===== src/rtl/vga_timing_gen.sv =====
// Raster timing generator: free-running pixel/line counters with
// registered sync, blanking and coordinate outputs, plus an optional output delay.
module vga_timing_gen #(
  parameter int H_ACTIVE  = 640,
  parameter int H_FP      = 24,
  parameter int H_SYNC    = 40,
  parameter int H_BP      = 128,
  parameter int V_ACTIVE  = 480,
  parameter int V_FP      = 9,
  parameter int V_SYNC    = 3,
  parameter int V_BP      = 28,
  parameter int HSYNC_POL = 0,
  parameter int VSYNC_POL = 0,
  parameter int CNT_W     = 11,
  parameter int DELAY     = 0
) (
  input  logic             clk,
  input  logic             reset,
  input  logic             ce,
  output logic             hsync,
  output logic             vsync,
  output logic             activevideo,
  output logic [CNT_W-1:0] x_px,
  output logic [CNT_W-1:0] y_px,
  output logic             line_start,
  output logic             frame_start,
  output logic             vblank
);

  localparam int H_BLANK = H_FP + H_SYNC + H_BP;
  localparam int H_TOTAL = H_BLANK + H_ACTIVE;
  localparam int V_BLANK = V_FP + V_SYNC + V_BP;
  localparam int V_TOTAL = V_BLANK + V_ACTIVE;

  if ((H_TOTAL - 1) >= (1 << CNT_W) || (V_TOTAL - 1) >= (1 << CNT_W)) begin : g_err_cnt_w
    $error("vga_timing_gen: CNT_W too narrow for H_TOTAL/V_TOTAL");
  end
  if (H_FP == 0 || H_SYNC == 0 || H_BP == 0 || V_FP == 0 || V_SYNC == 0 || V_BP == 0)
  begin : g_err_zero
    $error("vga_timing_gen: porch and sync widths must be non-zero");
  end
  if (DELAY < 0 || DELAY > 3) begin : g_err_delay
    $error("vga_timing_gen: DELAY must be 0..3");
  end

  localparam logic HS_ON = (HSYNC_POL != 0);
  localparam logic VS_ON = (VSYNC_POL != 0);

  localparam logic [CNT_W-1:0] C_H_LAST   = CNT_W'(H_TOTAL - 1);
  localparam logic [CNT_W-1:0] C_V_LAST   = CNT_W'(V_TOTAL - 1);
  localparam logic [CNT_W-1:0] C_HS_BEG   = CNT_W'(H_FP);
  localparam logic [CNT_W-1:0] C_HS_END   = CNT_W'(H_FP + H_SYNC);
  localparam logic [CNT_W-1:0] C_VS_BEG   = CNT_W'(V_FP);
  localparam logic [CNT_W-1:0] C_VS_END   = CNT_W'(V_FP + V_SYNC);
  localparam logic [CNT_W-1:0] C_H_BLANK  = CNT_W'(H_BLANK);
  localparam logic [CNT_W-1:0] C_V_BLANK  = CNT_W'(V_BLANK);

  typedef struct packed {
    logic             hs;
    logic             vs;
    logic             act;
    logic [CNT_W-1:0] x;
    logic [CNT_W-1:0] y;
    logic             ls;
    logic             fs;
    logic             vb;
  } out_t;

  localparam out_t C_OUT_RST = '{hs: ~HS_ON, vs: ~VS_ON, act: 1'b0, x: '0, y: '0,
                                 ls: 1'b0, fs: 1'b0, vb: 1'b1};

  logic [CNT_W-1:0] r_hc;
  logic [CNT_W-1:0] r_vc;
  out_t             w_nxt;
  out_t             r_pipe [DELAY+1];

  always_ff @(posedge clk or posedge reset) begin
    if (reset) begin
      r_hc <= '0;
      r_vc <= '0;
    end else if (ce) begin
      if (r_hc == C_H_LAST) begin
        r_hc <= '0;
        r_vc <= (r_vc == C_V_LAST) ? '0 : r_vc + CNT_W'(1);
      end else begin
        r_hc <= r_hc + CNT_W'(1);
      end
    end
  end

  always_comb begin
    w_nxt     = C_OUT_RST;
    w_nxt.hs  = (r_hc >= C_HS_BEG && r_hc < C_HS_END) ? HS_ON : ~HS_ON;
    w_nxt.vs  = (r_vc >= C_VS_BEG && r_vc < C_VS_END) ? VS_ON : ~VS_ON;
    w_nxt.act = (r_hc >= C_H_BLANK) && (r_vc >= C_V_BLANK);
    if (w_nxt.act) begin
      w_nxt.x = r_hc - C_H_BLANK;
      w_nxt.y = r_vc - C_V_BLANK;
    end
    w_nxt.ls  = (r_hc == C_H_BLANK) && (r_vc >= C_V_BLANK);
    w_nxt.fs  = (r_hc == C_H_BLANK) && (r_vc == C_V_BLANK);
    w_nxt.vb  = (r_vc < C_V_BLANK);
  end

  // Stage 0 samples the counters; further stages shift the whole bundle so
  // every output sees the same latency.
  always_ff @(posedge clk or posedge reset) begin
    if (reset) begin
      r_pipe[0] <= C_OUT_RST;
    end else if (ce) begin
      r_pipe[0] <= w_nxt;
    end
  end

  for (genvar g = 1; g <= DELAY; g++) begin : g_dly
    always_ff @(posedge clk or posedge reset) begin
      if (reset) begin
        r_pipe[g] <= C_OUT_RST;
      end else if (ce) begin
        r_pipe[g] <= r_pipe[g-1];
      end
    end
  end

  assign hsync       = r_pipe[DELAY].hs;
  assign vsync       = r_pipe[DELAY].vs;
  assign activevideo = r_pipe[DELAY].act;
  assign x_px        = r_pipe[DELAY].x;
  assign y_px        = r_pipe[DELAY].y;
  assign line_start  = r_pipe[DELAY].ls;
  assign frame_start = r_pipe[DELAY].fs;
  assign vblank      = r_pipe[DELAY].vb;

endmodule


===== config.mk =====
export PLATFORM = asap7
export DESIGN_NAME = vga_timing_gen
export DESIGN_NICKNAME = d
export VERILOG_FILES = /design/src/rtl/vga_timing_gen.sv
export SDC_FILE = /design/constraint.sdc
export NUM_CORES = 1
export LEC_CHECK = 0
export ABC_CLOCK_PERIOD_IN_PS = 350
export BUFFER_PORTS_ARGS = -buffer_cell BUFx2_ASAP7_75t_R
export CORE_AREA = 1 1 7.1 11.8
export CORNER = BC
export CTS_CLUSTER_DIAMETER = 10
export DETAILED_ROUTE_END_ITERATION = 10
export DIE_AREA = 0 0 8.1 12.8
export GPL_ROUTABILITY_DRIVEN = 0
export HOLD_SLACK_MARGIN = 10.0
export PLACE_DENSITY = 0.82
export REMOVE_ABC_BUFFERS = 1
export SLEW_MARGIN = 15
export SYNTH_ARGS = -nofsm -noshare
export SYNTH_HDL_FRONTEND = slang
export SYNTH_SLANG_ARGS = --single-unit

===== constraint.sdc =====
# times in ps, capacitances in fF
create_clock -name clk -period 350 [get_ports clk]
set_input_delay 35 -clock clk [delete_from_list [all_inputs] [get_ports clk]]
set_output_delay 35 -clock clk [all_outputs]
set_load 5 [all_outputs]

===== asap7_excerpts/config.mk =====
# Excerpt of asap7/config.mk
# The design's config.mk overrides what is set with ?=.
export DONT_USE_CELLS          = *x1p*_ASAP7* *xp*_ASAP7*
export DONT_USE_CELLS          += SDF* ICG*
export IO_PLACER_H             ?= M4
export IO_PLACER_V             ?= M5
export PLACE_DENSITY ?= 0.60
export MIN_ROUTING_LAYER       ?= M2
export MIN_CLK_ROUTING_LAYER   ?= M4
export MAX_ROUTING_LAYER       ?= M7

===== asap7_excerpts/tech.lef =====
# Excerpt of asap7/lef/asap7_tech_1x_201209.lef
LAYER M1
  TYPE ROUTING ;
  DIRECTION VERTICAL ;
  PITCH 0.036 ;
  WIDTH 0.018 ;
END M1
LAYER M2
  TYPE ROUTING ;
  DIRECTION HORIZONTAL ;
  WIDTH 0.018 ;
  PITCH 0.045 0.036 ;
END M2
LAYER M3
  TYPE ROUTING ;
  DIRECTION VERTICAL ;
  PITCH 0.036 ;
  WIDTH 0.018 ;
END M3
LAYER M4
  TYPE ROUTING ;
  DIRECTION HORIZONTAL ;
  PITCH 0.048 ;
  WIDTH 0.024 ;
END M4
LAYER M5
  TYPE ROUTING ;
  DIRECTION VERTICAL ;
  PITCH 0.048 ;
  WIDTH 0.024 ;
END M5
LAYER M6
  TYPE ROUTING ;
  DIRECTION HORIZONTAL ;
  PITCH 0.064 ;
  WIDTH 0.032 ;
END M6
LAYER M7
  TYPE ROUTING ;
  DIRECTION VERTICAL ;
  PITCH 0.064 ;
  WIDTH 0.032 ;
  TYPE ROUTING ;
  DIRECTION VERTICAL ;
END M7
# Excerpt of asap7/lef/asap7sc7p5t_28_R_1x_220121a.lef
SITE asap7sc7p5t
  CLASS CORE ;
  SIZE 0.054 BY 0.270 ;
END asap7sc7p5t

===== asap7_excerpts/setRC.tcl =====
# Excerpt of asap7/setRC.tcl
# kohm/um and fF/um, for estimates until the routed wires are extracted.
set_layer_rc -layer M2 -resistance 4.62311E-02 -capacitance 1.84542E-01
set_layer_rc -layer M3 -resistance 3.63251E-02 -capacitance 1.53955E-01
set_layer_rc -layer M4 -resistance 2.03083E-02 -capacitance 1.89434E-01
set_layer_rc -layer M5 -resistance 1.93005E-02 -capacitance 1.71593E-01
set_layer_rc -layer M6 -resistance 1.18619E-02 -capacitance 1.76146E-01
set_layer_rc -layer M7 -resistance 1.25311E-02 -capacitance 1.47030E-01
set_wire_rc -signal -resistance 3.23151E-02 -capacitance 1.73323E-01
set_wire_rc -clock -resistance 5.13971E-02 -capacitance 1.44549E-01

===== asap7_excerpts/cells.lib =====
/* Excerpt of the cell library that the flow read, with its values unchanged. Cells: for some kinds
   of gate, the type with the most instances after synthesis of the first run. Some cells of the
   worst setup path after synthesis of the first run are included. Delay tables are given for some
   arcs of that path, cut to the rows and columns near its slews and loads. Further tables are
   examples, with their first few index points only. Units and nominal conditions, the same in each
   file, are given once. Other cells, attributes and tables are omitted. */
/* asap7/lib/NLDM/asap7sc7p5t_INVBUF_RVT_FF_nldm_220122.lib.gz */
library (asap7sc7p5t_INVBUF_RVT_FF_nldm_211120) {
  delay_model : table_lookup;
  capacitive_load_unit (1,ff);
  leakage_power_unit : "1pW";
  time_unit : "1ps";
  voltage_unit : "1V";
  nom_temperature : 0;
  nom_voltage : 0.77;
  operating_conditions (PVT_0P77V_0C) {
    process : 1;
    temperature : 0;
    voltage : 0.77;
  }
  lu_table_template (delay_template_7x7_x1) {
    variable_1 : input_net_transition;
    variable_2 : total_output_net_capacitance;
  }
  cell (BUFx2_ASAP7_75t_R) {
    area : 0.0729;
    leakage_power () {
      value : 86.9786;
    }
    pin (Y) {
      direction : output;
      function : "A";
      max_capacitance : 92.16;
    }
    pin (A) {
      direction : input;
      capacitance : 0.577042;
    }
  }
  cell (BUFx6f_ASAP7_75t_R) {
    area : 0.1458;
    pin (Y) {
      direction : output;
      function : "A";
      max_capacitance : 184.32;
      timing () {
        related_pin : "A";
        timing_sense : positive_unate;
        timing_type : combinational;
        cell_fall (delay_template_7x7_x1) {
          index_1 ("10, 20, 40, 80");
          index_2 ("5.76, 11.52");
          values ( \
            "14.9841, 17.745", \
            "18.0847, 20.795", \
            "22.59, 25.426", \
            "28.9333, 31.9833" \
          );
        }
      }
    }
    pin (A) {
      direction : input;
      capacitance : 1.33316;
    }
  }
  cell (INVx1_ASAP7_75t_R) {
    area : 0.04374;
    leakage_power () {
      value : 32.6162;
    }
    pin (Y) {
      direction : output;
      function : "!A";
      max_capacitance : 46.08;
    }
    pin (A) {
      direction : input;
      capacitance : 0.683716;
    }
  }
}
/* asap7/lib/NLDM/asap7sc7p5t_OA_RVT_FF_nldm_211120.lib.gz */
library (asap7sc7p5t_OA_RVT_FF_nldm_211120) {
  cell (OAI22x1_ASAP7_75t_R) {
    area : 0.1458;
    leakage_power () {
      value : 120.078;
    }
    pin (Y) {
      direction : output;
      function : "(!A1 * !A2) + (!B1 * !B2)";
      max_capacitance : 46.08;
    }
    pin (A1) {
      direction : input;
      capacitance : 1.19764;
    }
    pin (A2) {
      direction : input;
      capacitance : 1.33519;
    }
    pin (B1) {
      direction : input;
      capacitance : 1.10439;
    }
    pin (B2) {
      direction : input;
      capacitance : 1.24926;
    }
  }
}
/* asap7/lib/NLDM/asap7sc7p5t_SIMPLE_RVT_FF_nldm_211120.lib.gz */
library (asap7sc7p5t_SIMPLE_RVT_FF_nldm_250407) {
  lu_table_template (delay_template_7x7) {
    variable_1 : input_net_transition;
    variable_2 : total_output_net_capacitance;
  }
  cell (OR4x1_ASAP7_75t_R) {
    area : 0.10206;
    pin (Y) {
      direction : output;
      function : "(A) + (B) + (C) + (D)";
      max_capacitance : 46.08;
      timing () {
        related_pin : "D";
        timing_sense : positive_unate;
        timing_type : combinational;
        cell_fall (delay_template_7x7) {
          index_1 ("5, 10");
          index_2 ("0.72, 1.44");
          values ( \
            "25.4774, 28.3551", \
            "26.2724, 29.148" \
          );
        }
      }
    }
    pin (A) {
      direction : input;
      capacitance : 0.65693;
    }
    pin (B) {
      direction : input;
      capacitance : 0.613645;
    }
    pin (C) {
      direction : input;
      capacitance : 0.612334;
    }
    pin (D) {
      direction : input;
      capacitance : 0.630443;
    }
  }
  cell (OR5x1_ASAP7_75t_R) {
    area : 0.11664;
    pin (Y) {
      direction : output;
      function : "(A) + (B) + (C) + (D) + (E)";
      max_capacitance : 46.08;
      timing () {
        related_pin : "E";
        timing_sense : positive_unate;
        timing_type : combinational;
        cell_fall (delay_template_7x7) {
          index_1 ("5, 10");
          index_2 ("1.44, 2.88, 5.76");
          values ( \
            "34.6834, 39.835, 48.3359", \
            "35.5111, 40.6736, 49.1681" \
          );
        }
      }
    }
    pin (A) {
      direction : input;
      capacitance : 0.56734;
    }
    pin (B) {
      direction : input;
      capacitance : 0.522478;
    }
    pin (C) {
      direction : input;
      capacitance : 0.520474;
    }
    pin (D) {
      direction : input;
      capacitance : 0.52088;
    }
    pin (E) {
      direction : input;
      capacitance : 0.561649;
    }
  }
  cell (XOR2x2_ASAP7_75t_R) {
    area : 0.16038;
    pin (Y) {
      direction : output;
      function : "(A * !B) + (!A * B)";
      max_capacitance : 92.16;
      timing () {
        related_pin : "B";
        timing_sense : non_unate;
        timing_type : combinational;
        cell_rise (delay_template_7x7) {
          index_1 ("5, 10, 20");
          index_2 ("1.44, 2.88");
          values ( \
            "23.7563, 26.3745", \
            "25.3921, 28.0178", \
            "28.3523, 30.9757" \
          );
        }
      }
    }
    pin (A) {
      direction : input;
      capacitance : 0.995826;
    }
    pin (B) {
      direction : input;
      capacitance : 1.08174;
    }
  }
}
/* asap7/lib/NLDM/asap7sc7p5t_SEQ_RVT_FF_nldm_220123.lib */
library (asap7sc7p5t_SEQ_RVT_FF_nldm_220123) {
  lu_table_template (delay_template_7x7) {
    variable_1 : input_net_transition;
    variable_2 : total_output_net_capacitance;
  }
  power_lut_template (passive_power_template_7x1) {
    variable_1 : input_transition_time;
  }
  cell (DFFASRHQNx1_ASAP7_75t_R) {
    area : 0.37908;
    leakage_power () {
      value : 190.671;
    }
    pin (QN) {
      direction : output;
      function : "IQN";
      max_capacitance : 46.08;
      timing () {
        related_pin : "CLK";
        timing_sense : non_unate;
        timing_type : rising_edge;
        cell_fall (delay_template_7x7) {
          index_1 ("5, 10, 20");
          index_2 ("2.88, 5.76, 11.52");
          values ( \
            "46.7566, 56.3899, 71.9257", \
            "48.2945, 57.9249, 73.4601", \
            "51.0991, 60.73, 76.2625" \
          );
        }
      }
    }
    pin (CLK) {
      direction : input;
      capacitance : 0.503152;
      internal_power () {
        when : "(!D * !RESETN * !SETN * !QN)";
        rise_power (passive_power_template_7x1) {
          index_1 ("5, 10");
          values ( \
            "0.3345, 0.32966" \
          );
        }
      }
    }
    pin (D) {
      direction : input;
      capacitance : 0.623429;
    }
    pin (RESETN) {
      direction : input;
      capacitance : 0.802909;
    }
    pin (SETN) {
      direction : input;
      capacitance : 1.16446;
    }
    ff (IQN,IQNN) {
      clear : "!SETN";
      clocked_on : "CLK";
      next_state : "!D";
      preset : "!RESETN";
    }
  }
}

**Yosys cells after proc, flatten, opt, wreduce, memory -nomap -nowiden**

Index checks and enable logic that the tools add are counted.

- Flip-flop bits (word level): 50
- Latch bits: 0
- Bits in writable memories: 0
- Bits in read-only memories: 0
- Bits of input ports: 3
- Output and inout bits: 28
- Word-level logic and storage cells: 36
- Memories kept: 0

- Add/sub/neg operators: 4
- Multiply operators: 0
- Div/mod/pow operators: 0
- Magnitude comparators: 7
- Equal/unequal tests: 4
- Shifts and indexed selects: 0
- Muxes and demuxes: 5
- Bitwise gates (word level): 0
- Reductions and logical operators: 6

Operators by type and width:

| kind | number |
|---|---|
| 11-bit by 1-bit adder with 11-bit output (second input constant) | 2 |
| 11-bit by 10-bit == test with 1-bit output (second input constant) | 2 |
| 11-bit two-way mux | 2 |
| 22-bit two-way mux | 1 |
| 11-bit by 6-bit == test with 1-bit output (second input constant) | 1 |
| 11-bit by 8-bit == test with 1-bit output (second input constant) | 1 |
| 11-bit by 4-bit greater-or-equal comparator with 1-bit output (second input constant) | 1 |
| 11-bit by 5-bit greater-or-equal comparator with 1-bit output (second input constant) | 1 |
| 11-bit by 6-bit greater-or-equal comparator with 1-bit output (second input constant) | 1 |
| 11-bit by 8-bit greater-or-equal comparator with 1-bit output (second input constant) | 1 |
| 11-bit by 4-bit less-than comparator with 1-bit output (second input constant) | 1 |
| 11-bit by 6-bit less-than comparator with 1-bit output (second input constant) | 1 |
| 11-bit by 7-bit less-than comparator with 1-bit output (second input constant) | 1 |
| 11-bit by 6-bit subtractor with 11-bit output (second input constant) | 1 |
| 11-bit by 8-bit subtractor with 11-bit output (second input constant) | 1 |
| 1-bit logical AND | 5 |
| 1-bit two-way mux | 2 |
| 2-bit AND reduction | 1 |

**Depth between registers and ports, before layout**

Gate-level depths: netlist of the first run.

- Depth after elaboration: 3
- Depth in mapped cells: 6
- Mapped depth without buffers: 4

**Worst setup path before layout of the first run**

Ideal clock, no wire load.

- Path kind: register -> register
- Start: register r_hc[3]
- End: register r_vc[2]
- Library setup time: 14.7 ps
- Arrival time: 192.6 ps
- Required time: 335.3 ps
- Path slack: 142.8 ps
- Stages on the path, launching flop included: 6
- Path buffers: 1
- Period minus slack after synthesis: 207.2 ps
- Path through: DFFASRHQNx1 OR3x1 OR5x1 BUFx6f OR4x1 XOR2x2

- Cells in the longest elaborated chain, start to end: 2

Ends and longest elaborated chain:

| item | line | source |
|---|---|---|
| start: declaration | 72 | `logic [CNT_W-1:0] r_hc;` |
| start signal: assignment | 86 | `r_hc <= r_hc + CNT_W'(1);` |
| 11-bit by 10-bit == test with 1-bit output | 82 | `if (r_hc == C_H_LAST) begin` |
| 2-bit AND reduction (no source line) | n/a |  |
| end signal: assignment | 84 | `r_vc <= (r_vc == C_V_LAST) ? '0 : r_vc + CNT_W'(1);` |
| end: declaration | 73 | `logic [CNT_W-1:0] r_vc;` |

Every way passes these cells.
A chain may end at the register's enable or synchronous reset.

**Worst setup path after layout of the first run**

- Start: register r_hc[3]
- End: register r_vc[10]

The elaborated chain is that of the path after synthesis.

**Cells and area after synthesis of the first run, for the excerpt's cell types**

Instances and area:

| cell type | number | area (um^2) |
|---|---|---|
| DFFASRHQNx1 | 50 | 18.954 |
| INVx1 | 39 | 1.706 |
| OAI22x1 | 22 | 3.208 |
| BUFx2 | 15 | 1.094 |
| XOR2x2 | 11 | 1.764 |
| OR5x1 | 7 | 0.816 |
| OR4x1 | 7 | 0.714 |
| BUFx6f | 1 | 0.146 |
| other types (22) | 83 | 9.054 |
| all cells | 235 | 37.456 |

**Slew, load and delay along the worst setup path after synthesis of the first run**

Ideal clock, no wire load.

- Path kind: register -> register
- Launch clock arrival: 0.0 ps

Arcs:

| cell type | pins | edges | input transition (ps) | fanout | load capacitance (fF) | cell delay (ps) |
|---|---|---|---|---|---|---|
| DFFASRHQNx1 | CLK->QN | rise->fall | 0.0 | 6 | 5.13 | 52.8 |
| OR3x1 | A->Y | fall->fall | 37.5 | 1 | 0.56 | 25.4 |
| OR5x1 | E->Y | fall->fall | 8.5 | 5 | 3.57 | 42.5 |
| BUFx6f | A->Y | fall->fall | 25.9 | 10 | 6.64 | 19.8 |
| OR4x1 | D->Y | fall->fall | 9.6 | 1 | 1.08 | 27.6 |
| XOR2x2 | B->Y | fall->rise | 11.9 | 1 | 0.62 | 24.5 |

- Arrival time: 192.6 ps
- Required time: 335.3 ps
- Path slack: 142.8 ps

==> impl_metrics.py, run 1 <==
metrics = {
    "clock_tree": {
        "clock_path_buffers": 2,
        "clkSlewWorstSetupHoldPaths_ps": 29,
        "clock_latency_ps": 41,
        "htreeDepth": 2,
        "cts_buffers": 5,
        "cts_tree": "built",
        "post_cts_resized": 0,
        "cts_num_sinks": 50,
        "cts-root-buf": "BUFx2",
    },
    "place": {
        "hpwl_um": 465,
        "dp_cells": 377,
        "portBuffers": 30,
        "placed_cell_area_um2": 42.9,
    },
    "power_and_ir_drop": {
        "p_seq_share_pct": 49.4,
        "power_leakage_nw": 19.1,
        "swShare_pct": 39.8,
        "power_w": 0.000643,
        "p_per_area_nw_per_um2": 14800,
        "p_sw_w": 0.000256,
        "p_int_w": 0.000387,
        "combPwrFrac_pct": 35.8,
        "vdd_drop_max_mv": 4.62,
        "p_clk_share_pct": 14.8,
    },
    "sta": {
        "skew_ps": 3.77,
        "clock.fmax_ghz": 4.24,
        "hold_viol": 0,
        "finalSetupViolCount": 0,
        "slew_headroom_pct": 71.2,
        "timing.final.crit_share_pct": 67.4,
        "finalCriticalPeriod_ps": 236,
        "worstMarginPinSlew_ps": 92.3,
        "grt_setup_unrepaired": "no",
        "slew_violations": 0,
        "finalSetupTns_ps": 0,
    },
    "routing": {
        "drtIter0Drc": 71,
        "firstDrtPassIters": 2,
        "post_drt_via_cell_ratio": 6.07,
        "routedWlPerCell_um": 1.56,
        "drt_wl_total_um": 598,
        "ant_nets": 0,
        "vias": 2330,
        "drc": 0,
    },
    "cells_and_area": {
        "final_area_um2": 43.5,
        "layout.area.seq_um2": 19.0,
        "num-nets-final": 310,
        "final_layout_size_suffix_gt1_share_pct": 27.5,
        "multiInputGateArea_um2": 15.3,
        "area_growth_pct": 16.2,
        "fillerInstances": 361,
        "fin_util_pct": 68.3,
        "final_cells": 384,
        "n_antenna_cell": 0,
    },
    "worst_setup_path": {
        "path_buf_inv": 0,
        "critical_path.cell_chain": "OR3x1 > OR5x1 > OR5x1 > XOR2x2",
        "end_kind": "flop",
        "start_kind": "flop",
        "crit_family": "simple AND/OR/NAND/NOR gates",
        "crit_fanout": 14,
        "path_common_cell": "OR5x1",
        "cpPeakStageDelay_ps": 63,
        "cp_data_arrival_time_ps": 264,
        "slowest_stage": "DFFASRHQNx1",
        "worstSetupPathType": "reg -> reg",
        "cp.required_ps": 379,
    },
    "global_route": {
        "track_usage_pct": 7.73,
        "grt_pass1_vias": 2268,
        "grt_max_degree": 25,
        "grt_first_pass_wirelength_um": 1040,
        "overflow": 0,
    },
    "yosys": {
        "synth.area.top_cells": "DFFASRHQNx1 51%, OAI22x1 8.6%, XNOR2x2 4.7%",
        "ys_types": 30,
        "netlist_area_um2": 37.5,
        "yosysMostFrequentCell": "DFFASRHQNx1",
        "avgSynthCellArea_um2": 0.159,
        "ys_seq_elements": 50,
        "synthCells": 235,
        "yosys.area.top_type": "DFFASRHQNx1",
        "ys_warn_count": 1,
        "synth_top_cell_area_share_pct": 50.6,
        "ys.flop_type": "DFFASRHQNx1",
        "synthTopCellsByCount": "50 x DFFASRHQNx1, 39 x INVx1, 22 x OAI22x1, 15 x BUFx2",
        "async_flop_share_pct": 100,
        "ys_seq_area_share_pct": 50.6,
    },
    "die": {
        "dieWidth_um": 8.10,
        "start_util_pct": 58.8,
        "fp-row-count": 39,
        "core_area_um2": 63.7,
        "die-height_um": 12.8,
        "pin_count": 31,
        "die_area_um2": 104,
    },
    "hold_path": {
        "hold_path_class": "in -> reg",
    },
    "run_status": {
        "status": "completed",
    },
    "flow_run": {
        "cap_violations": 0,
    },
}
[registers in the layout (all words and copies together) (netlist names)]
signal       count
r_vc            11
y_px            11
frame_start      1
line_start       1
hsync            1
vblank           1
vsync            1
x_px            11
r_hc            11
activevideo      1
[final cells by class]
cell class / count / share of cell area (%)
sequential: 50 / 43.6
tie: 50 / 5.03
timing repair buffer: 34 / 5.80
inverter: 40 / 4.05
multi-input combinational: 126 / 35.1
tap: 78 / 5.23
clock buffer: 6 / 1.24
[routing by layer]
| layer | wire (µm) | vias up | GRT usage [%] |
|---|---|---|---|
| M3 | 353 | 106 | 18.2 |
| M7 | 0 | - | 0 |
| M5 | 18 | 0 | 2.57 |
| M4 | 39 | 24 | 2.06 |
| M1 | - | 885 | - |
| M2 | 186 | 1315 | 14.6 |
| M6 | 0 | 0 | 0 |
[metrics by stage]
| step | hold WS [ps] | worst slack [ps] |
|---|---|---|
| 2_1_floorplan | 29.4 | 134 |
| 5_1_grt | 15.3 | 109 |
| 6_report | 17.3 | 114 |
| 4_1_cts | 16.9 | 115 |
| 3_5_place_dp | 37.5 | 107 |
| 3_3_place_gp | 37.1 | 108 |
[power groups by stage]
stage               sequential [W]  combinational [W]  clock [W]
CTS                       0.000318           0.000232  0.0000959
global route              0.000323           0.000240   0.000101
detailed placement        0.000324           0.000231          0
global placement          0.000323           0.000227          0
finish                    0.000318           0.000230  0.0000948
floorplan                 0.000315           0.000186          0
[timing repair]
item | CTS | global route
setup buffers | 0 | 0
hold buffers | 1 | 0
hold endpoints to repair | 7 | 0
[layout by cell type, fill, tap and decap left out, types with 7 or more instances in the layout]
cell type    count
OR5x1            7
XOR2x2          11
BUFx2           36
NOR2x1           8
OAI22x1         22
TIEHIx1         50
DFFASRHQNx1     50
XNOR2x2         11
AND2x2           7
AO21x1           7
INVx1           39
OR4x1            7
[path summary, 6_finish.rpt]
path	from	endpoint	slack, ps	cells after the start
setup / recovery	r_hc[3]$_DFFE_PP0P_	r_vc[10]$_DFFE_PP0P_	114	4
hold / removal	ce	y_px[7]$_DFFE_PP0P_	17	2
setup reg to reg	r_hc[3]$_DFFE_PP0P_	r_vc[10]$_DFFE_PP0P_	114	4
hold reg to reg	x_px[4]$_DFFE_PP0P_	x_px[4]$_DFFE_PP0P_	37	1
max in group asynchronous	reset	hsync$_DFFE_PP1P_	256	4
min in group asynchronous	reset	r_hc[2]$_DFFE_PP0P_	22	3
[logic make-up (layout without fill, tap and decap cells)]
group	Yosys count	after routing	synth area share [%]
simple gates	58	58	15.3
compound gates	46	46	16.0
other cells	1	50	0.117
buf+inv	58	80	8.49
flops	50	50	50.6
xor+xnor	22	22	9.42
No activity file was read; power rests on OpenSTA's default activity.
==> run 2: changes to the inputs <==
--- a/config.mk
+++ b/config.mk
@@ -5,16 +5,16 @@
 export SDC_FILE = /design/constraint.sdc
 export NUM_CORES = 1
 export LEC_CHECK = 0
-export ABC_CLOCK_PERIOD_IN_PS = 350
+export ABC_CLOCK_PERIOD_IN_PS = 190
 export BUFFER_PORTS_ARGS = -buffer_cell BUFx2_ASAP7_75t_R
-export CORE_AREA = 1 1 7.1 11.8
+export CORE_AREA = 1 1 7.5 12.5
 export CORNER = BC
 export CTS_CLUSTER_DIAMETER = 10
 export DETAILED_ROUTE_END_ITERATION = 10
-export DIE_AREA = 0 0 8.1 12.8
+export DIE_AREA = 0 0 8.5 13.5
 export GPL_ROUTABILITY_DRIVEN = 0
 export HOLD_SLACK_MARGIN = 10.0
-export PLACE_DENSITY = 0.82
+export PLACE_DENSITY = 0.77
 export REMOVE_ABC_BUFFERS = 1
 export SLEW_MARGIN = 15
 export SYNTH_ARGS = -nofsm -noshare
==> constraint.sdc (replaced) <==
# times in ps, capacitances in fF
create_clock -name clk -period 190 [get_ports clk]
set_input_delay 19 -clock clk [delete_from_list [all_inputs] [get_ports clk]]
set_output_delay 19 -clock clk [all_outputs]
set_load 5 [all_outputs]
==> impl_metrics.py, run 2 (synthesis gave the netlist of run 1 again) <==
metrics = {
    "cells_and_area": {
        "fin_util_pct": 65.7,
        "n_antenna_cell": 0,
        "final_area_um2": 47.9,
        "final_layout_size_suffix_gt1_share_pct": 36.3,
        "num-nets-final": 349,
        "area_growth_pct": 27.9,
        "mostFrequentLayoutCells": "50 x DFFASRHQNx1, 50 x TIEHIx1, 39 x INVx1",
    },
    "worst_setup_path": {
        "critical_path.cell_chain": "OR3x1 > OR5x1 > BUFx6f > OR5x1 > XOR2x2",
        "cp_data_arrival_time_ps": 224,
        "crit_family": "simple AND/OR/NAND/NOR gates",
        "cpPeakStageDelay_ps": 45,
        "crit_fanout": 6,
        "slowest_stage": "DFFASRHQNx1",
        "cp.required_ps": 221,
        "path_common_cell": "OR5x1",
        "path_depth": 5,
        "worstSetupPathType": "reg -> reg",
        "path_buf_inv": 1,
        "start_kind": "flop",
        "rr_worst_depth": 5,
        "end_kind": "flop",
    },
    "die": {
        "start_util_pct": 51.4,
        "fp-row-count": 42,
        "die-height_um": 13.5,
        "dieWidth_um": 8.50,
        "pin_count": 31,
        "die_area_um2": 115,
        "core_area_um2": 72.9,
    },
    "hold_path": {
        "hold_path_class": "in -> async",
    },
    "clock_tree": {
        "htreeDepth": 2,
        "clock_latency_ps": 44,
        "cts-root-buf": "BUFx4",
        "cts_tree": "built",
        "cts_num_sinks": 50,
        "clock_path_buffers": 2,
        "cts_buffers": 5,
        "clkSlewWorstSetupHoldPaths_ps": 21,
    },
    "place": {
        "hpwl_um": 524,
        "placed_cell_area_um2": 46.0,
        "place_ws_ps": -2.35,
        "portBuffers": 30,
    },
    "power_and_ir_drop": {
        "p_seq_share_pct": 39.2,
        "p_clk_share_pct": 18.9,
        "power_leakage_nw": 23.4,
        "vdd_drop_max_mv": 10.1,
        "p_per_area_nw_per_um2": 28300,
        "p_sw_w": 0.000510,
        "swShare_pct": 37.6,
        "combPwrFrac_pct": 42.0,
        "p_int_w": 0.000845,
    },
    "routing": {
        "m4_length_um": 39,
        "firstDrtPassIters": 4,
        "drt_wl_total_um": 686,
        "drtIter0Drc": 50,
        "vias": 2498,
        "routedWlPerCell_um": 1.59,
        "ant_nets": 0,
        "drc": 0,
        "routed-wl-m3_um": 410,
        "wl_m2_um": 211,
        "post_drt_via_cell_ratio": 5.80,
    },
    "sta": {
        "grt_setup_unrepaired": "yes",
        "slew_headroom_pct": 76.8,
        "skew_ps": 2.81,
        "timing.final.ws_setup_ps": -2.62,
        "worstMarginPinSlew_ps": 74.2,
        "whs_ps": 11.7,
        "slew_violations": 0,
        "finalSetupViolCount": 2,
        "hold_viol": 0,
        "clock.fmax_ghz": 5.19,
        "timing.final.crit_share_pct": 101,
        "finalCriticalPeriod_ps": 193,
    },
    "run_status": {
        "status": "complete, but fails checks",
        "violations": "setup timing",
    },
    "global_route": {
        "overflow": 0,
        "grt_max_degree": 22,
        "grt_pass1_vias": 2466,
        "grt_first_pass_wirelength_um": 1140,
        "track_usage_pct": 7.96,
    },
    "flow_run": {
        "cap_violations": 0,
    },
}
## run 2: cell type report
| class | instances | area [µm²] |
|---|---|---|
| Inverter | 40 | 1.76 |
| Sequential cell | 50 | 19.0 |
| Multi-Input combinational cell | 126 | 15.5 |
| Clock buffer | 7 | 0.919 |
| Tie cell | 50 | 2.19 |
| Clock inverter | 1 | 0.0875 |
| Fill cell | 389 | 25.0 |
| Tap cell | 84 | 2.45 |
| Timing Repair Buffer | 73 | 6.09 |
## run 2: through the flow
stage          power (W)  instances  setup TNS, ps
2_1_floorplan   0.000924        266           -190
3_3_place_gp     0.00109        414         -0.396
3_5_place_dp     0.00109        414          -3.42
4_1_cts          0.00136        431          -1.54
5_1_grt          0.00139        431          -20.9
6_report         0.00135        431          -3.32
## run 2: what timing repair did
action,4_1_cts,5_1_grt
hold buffers,5,0
setup endpoints to repair,3,6
setup buffers,3,0
pin swaps,2,5
hold endpoints to repair,13,0
gates cloned,1,0
gates resized for setup,1,0
## run 2: tightest hold or removal path, delay by kind of cell
kind                   cells  cell delay [ps]
buffers and inverters      4               62
## run 2: per-layer routing
layer | track usage [%] | vias up | share of wire (%)
M1 | - | 965 | -
M2 | 14.5 | 1405 | 31
M3 | 19.0 | 104 | 60
M4 | 1.80 | 24 | 5.7
M5 | 2.97 | 0 | 3.6
M6 | 0 | 0 | 0
M7 | 0 | - | 0
## run 2: power by group through the flow
stage | Combinational, W | Sequential (W) | Clock [W]
floorplan | 0.000343 | 0.000580 | 0
global placement | 0.000547 | 0.000538 | 0
finish | 0.000569 | 0.000530 | 0.000255
detailed placement | 0.000553 | 0.000541 | 0
global route | 0.000590 | 0.000536 | 0.000267
CTS | 0.000569 | 0.000530 | 0.000257
## run 2: final timing paths
path	startpoint	to	slack, ps
worst max-delay path	r_hc[4]$_DFFE_PP0P_	r_vc[10]$_DFFE_PP0P_	-3
worst min-delay path	reset	line_start$_DFFE_PP0P_	12
worst max register to register	r_hc[4]$_DFFE_PP0P_	r_vc[10]$_DFFE_PP0P_	-3
worst min register to register	x_px[3]$_DFFE_PP0P_	x_px[3]$_DFFE_PP0P_	37
max in group asynchronous	reset	frame_start$_DFFE_PP0P_	119
min in group clk	ce	y_px[10]$_DFFE_PP0P_	19
==> run 3: changes to the inputs <==
==> config.mk (replaced) <==
export PLATFORM = asap7
export DESIGN_NAME = vga_timing_gen
export DESIGN_NICKNAME = d
export VERILOG_FILES = /design/src/rtl/vga_timing_gen.sv
export SDC_FILE = /design/constraint.sdc
export NUM_CORES = 1
export LEC_CHECK = 0
export ABC_CLOCK_PERIOD_IN_PS = 190
export CORE_AREA = 1 1 7.3 12.1
export CORNER = BC
export CTS_CLUSTER_DIAMETER = 10
export DETAILED_ROUTE_END_ITERATION = 10
export DIE_AREA = 0 0 8.3 13.1
export DONT_BUFFER_PORTS = 1
export GPL_ROUTABILITY_DRIVEN = 0
export GPL_TIMING_DRIVEN = 0
export HOLD_SLACK_MARGIN = 10.0
export PLACE_DENSITY = 0.77
export REMOVE_ABC_BUFFERS = 1
export SLEW_MARGIN = 20
export SYNTH_ARGS = -nofsm -noshare
export SYNTH_HDL_FRONTEND = slang
export SYNTH_SLANG_ARGS = --single-unit
==> impl_metrics.py, run 3 (synthesis gave the netlist of run 1 again) <==
metrics = {
    "run_status": {
        "status": "complete, but fails checks",
        "violations": "setup timing",
    },
    "clock_tree": {
        "cts-root-buf": "BUFx4",
        "htreeDepth": 2,
        "cts_buffers": 5,
        "clock_latency_ps": 44,
        "clkSlewWorstSetupHoldPaths_ps": 20,
        "clock_path_buffers": 2,
        "cts_num_sinks": 50,
        "cts_tree": "built",
    },
    "place": {
        "place_ws_ps": -40.7,
        "hpwl_um": 419,
        "portBuffers": 0,
        "placed_cell_area_um2": 40.5,
    },
    "routing": {
        "routedWlPerCell_um": 1.78,
        "drt_wl_total_um": 706,
        "vias": 2493,
        "post_drt_via_cell_ratio": 6.28,
        "ant_nets": 0,
        "drc": 0,
        "firstDrtPassIters": 2,
        "drtIter0Drc": 51,
    },
    "worst_setup_path": {
        "cpPeakStageDelay_ps": 46,
        "path_buf_inv": 1,
        "crit_family": "simple AND/OR/NAND/NOR gates",
        "start_kind": "flop",
        "slowest_stage": "DFFASRHQNx1",
        "rr_worst_depth": 5,
        "critical_path.cell_chain": "OR3x1 > OR5x2 > BUFx3 > OR4x1 > OA211x2",
        "path_depth": 5,
        "crit_fanout": 6,
        "worstSetupPathType": "reg -> reg",
        "cp_data_arrival_time_ps": 234,
        "end_kind": "flop",
        "cp.required_ps": 229,
    },
    "die": {
        "dieWidth_um": 8.30,
        "start_util_pct": 55.4,
        "die-height_um": 13.1,
        "fp-row-count": 40,
        "die_area_um2": 109,
        "pin_count": 31,
        "core_area_um2": 67.7,
    },
    "cells_and_area": {
        "mostFrequentLayoutCells": "50 x DFFASRHQNx1, 50 x TIEHIx1, 38 x INVx1",
        "n_antenna_cell": 0,
        "fillerInstances": 365,
        "num-nets-final": 319,
        "final_layout_size_suffix_gt1_share_pct": 30.9,
        "final_area_um2": 45.2,
        "area_growth_pct": 20.7,
    },
    "flow_run": {
        "cap_violations": 0,
    },
    "sta": {
        "skew_ps": 3.06,
        "clock.fmax_ghz": 5.14,
        "finalCriticalPeriod_ps": 194,
        "timing.final.crit_share_pct": 102,
        "slew_headroom_pct": 47.1,
        "timing.final.ws_setup_ps": -4.46,
        "grt_setup_unrepaired": "yes",
        "worstMarginPinSlew_ps": 169,
        "slew_violations": 0,
        "finalSetupViolCount": 4,
        "hold_viol": 0,
    },
    "power_and_ir_drop": {
        "power_leakage_nw": 21.1,
        "p_per_area_nw_per_um2": 28200,
        "vdd_drop_max_mv": 7.78,
    },
    "global_route": {
        "overflow": 0,
        "grt_max_degree": 51,
        "track_usage_pct": 8.42,
        "grt_first_pass_wirelength_um": 1130,
        "grt_pass1_vias": 2320,
    },
    "hold_path": {
        "hold_path_class": "in -> async",
    },
}
==> run 3: cell count changes in the layout (fill, tap and decap cells not counted), sizes merged <==
cell and change:
BUF -31, OR5 +1
==> run 3: final timing paths <==
| path | startpoint | to | slack [ps] |
|---|---|---|---|
| min in group clk | ce | frame_start$_DFFE_PP0P_ | 21 |
| max | r_hc[3]$_DFFE_PP0P_ | r_hc[8]$_DFFE_PP0P_ | -4 |
| max reg2reg | r_hc[3]$_DFFE_PP0P_ | r_hc[8]$_DFFE_PP0P_ | -4 |
| min reg2reg | x_px[3]$_DFFE_PP0P_ | x_px[3]$_DFFE_PP0P_ | 37 |
| max in group asynchronous | reset | vsync$_DFFE_PP1P_ | 116 |
| min | reset | y_px[2]$_DFFE_PP0P_ | 9 |
==> run 3: what timing repair did <==
item	4_1_cts	5_1_grt
pin swaps	4	7
hold endpoints to repair	77	1
gates cloned	1	0
setup buffers	27	2
gates resized for setup	2	4
hold buffers	12	1
setup endpoints to repair	35	25
==> run 3: cell type report <==
cell class	instances	area, µm²	share of cell area [%]
sequential	50	19.0	41.9
tap	80	2.33	5.16
tie	50	2.19	4.84
multi-input combinational	127	15.6	34.6
inverter	40	1.78	3.93
clock inverter	1	0.0729	0.161
timing repair buffer	42	3.60	7.97
clock buffer	7	0.656	1.45
==> run 3: per-layer routing <==
layer  up-vias  wire (µm)  GRT usage [%]
M1         909          -              -
M2        1429        218           15.7
M3         119        407           19.8
M4          36         47           2.09
M5           0         31           3.26
M6           0          0              0
M7           -          0              0
==> run 3: worst register-to-register path: cells and delay by family (launching register included) <==
family	cells	stage delay, ps
compound gates	1	27
flops	1	46
buf+inv	1	20
simple gates	3	98
==> run 3: per-stage QoR <==
step	power, W	cells	utilization (%)	setup TNS (ps)	hold WS, ps
after detailed placement	0.000960	346	59.9	-734	16.3
after global routing	0.00131	397	66.8	-28.5	10.6
final	0.00128	397	66.8	-11.3	8.84
after CTS	0.00126	394	66.1	-2.85	12.3
after floorplan	0.000924	266	-	-190	13.4
after global placement	0.000956	346	59.9	-725	16.3
==> run 3: power by group <==
part / total [W] / internal, W / switching (W)
registers: 0.000532 / 0.000454 / 0.0000772
logic: 0.000543 / 0.000240 / 0.000303
clock network: 0.000202 / 0.0000797 / 0.000122
total: 0.00128 / 0.000774 / 0.000502
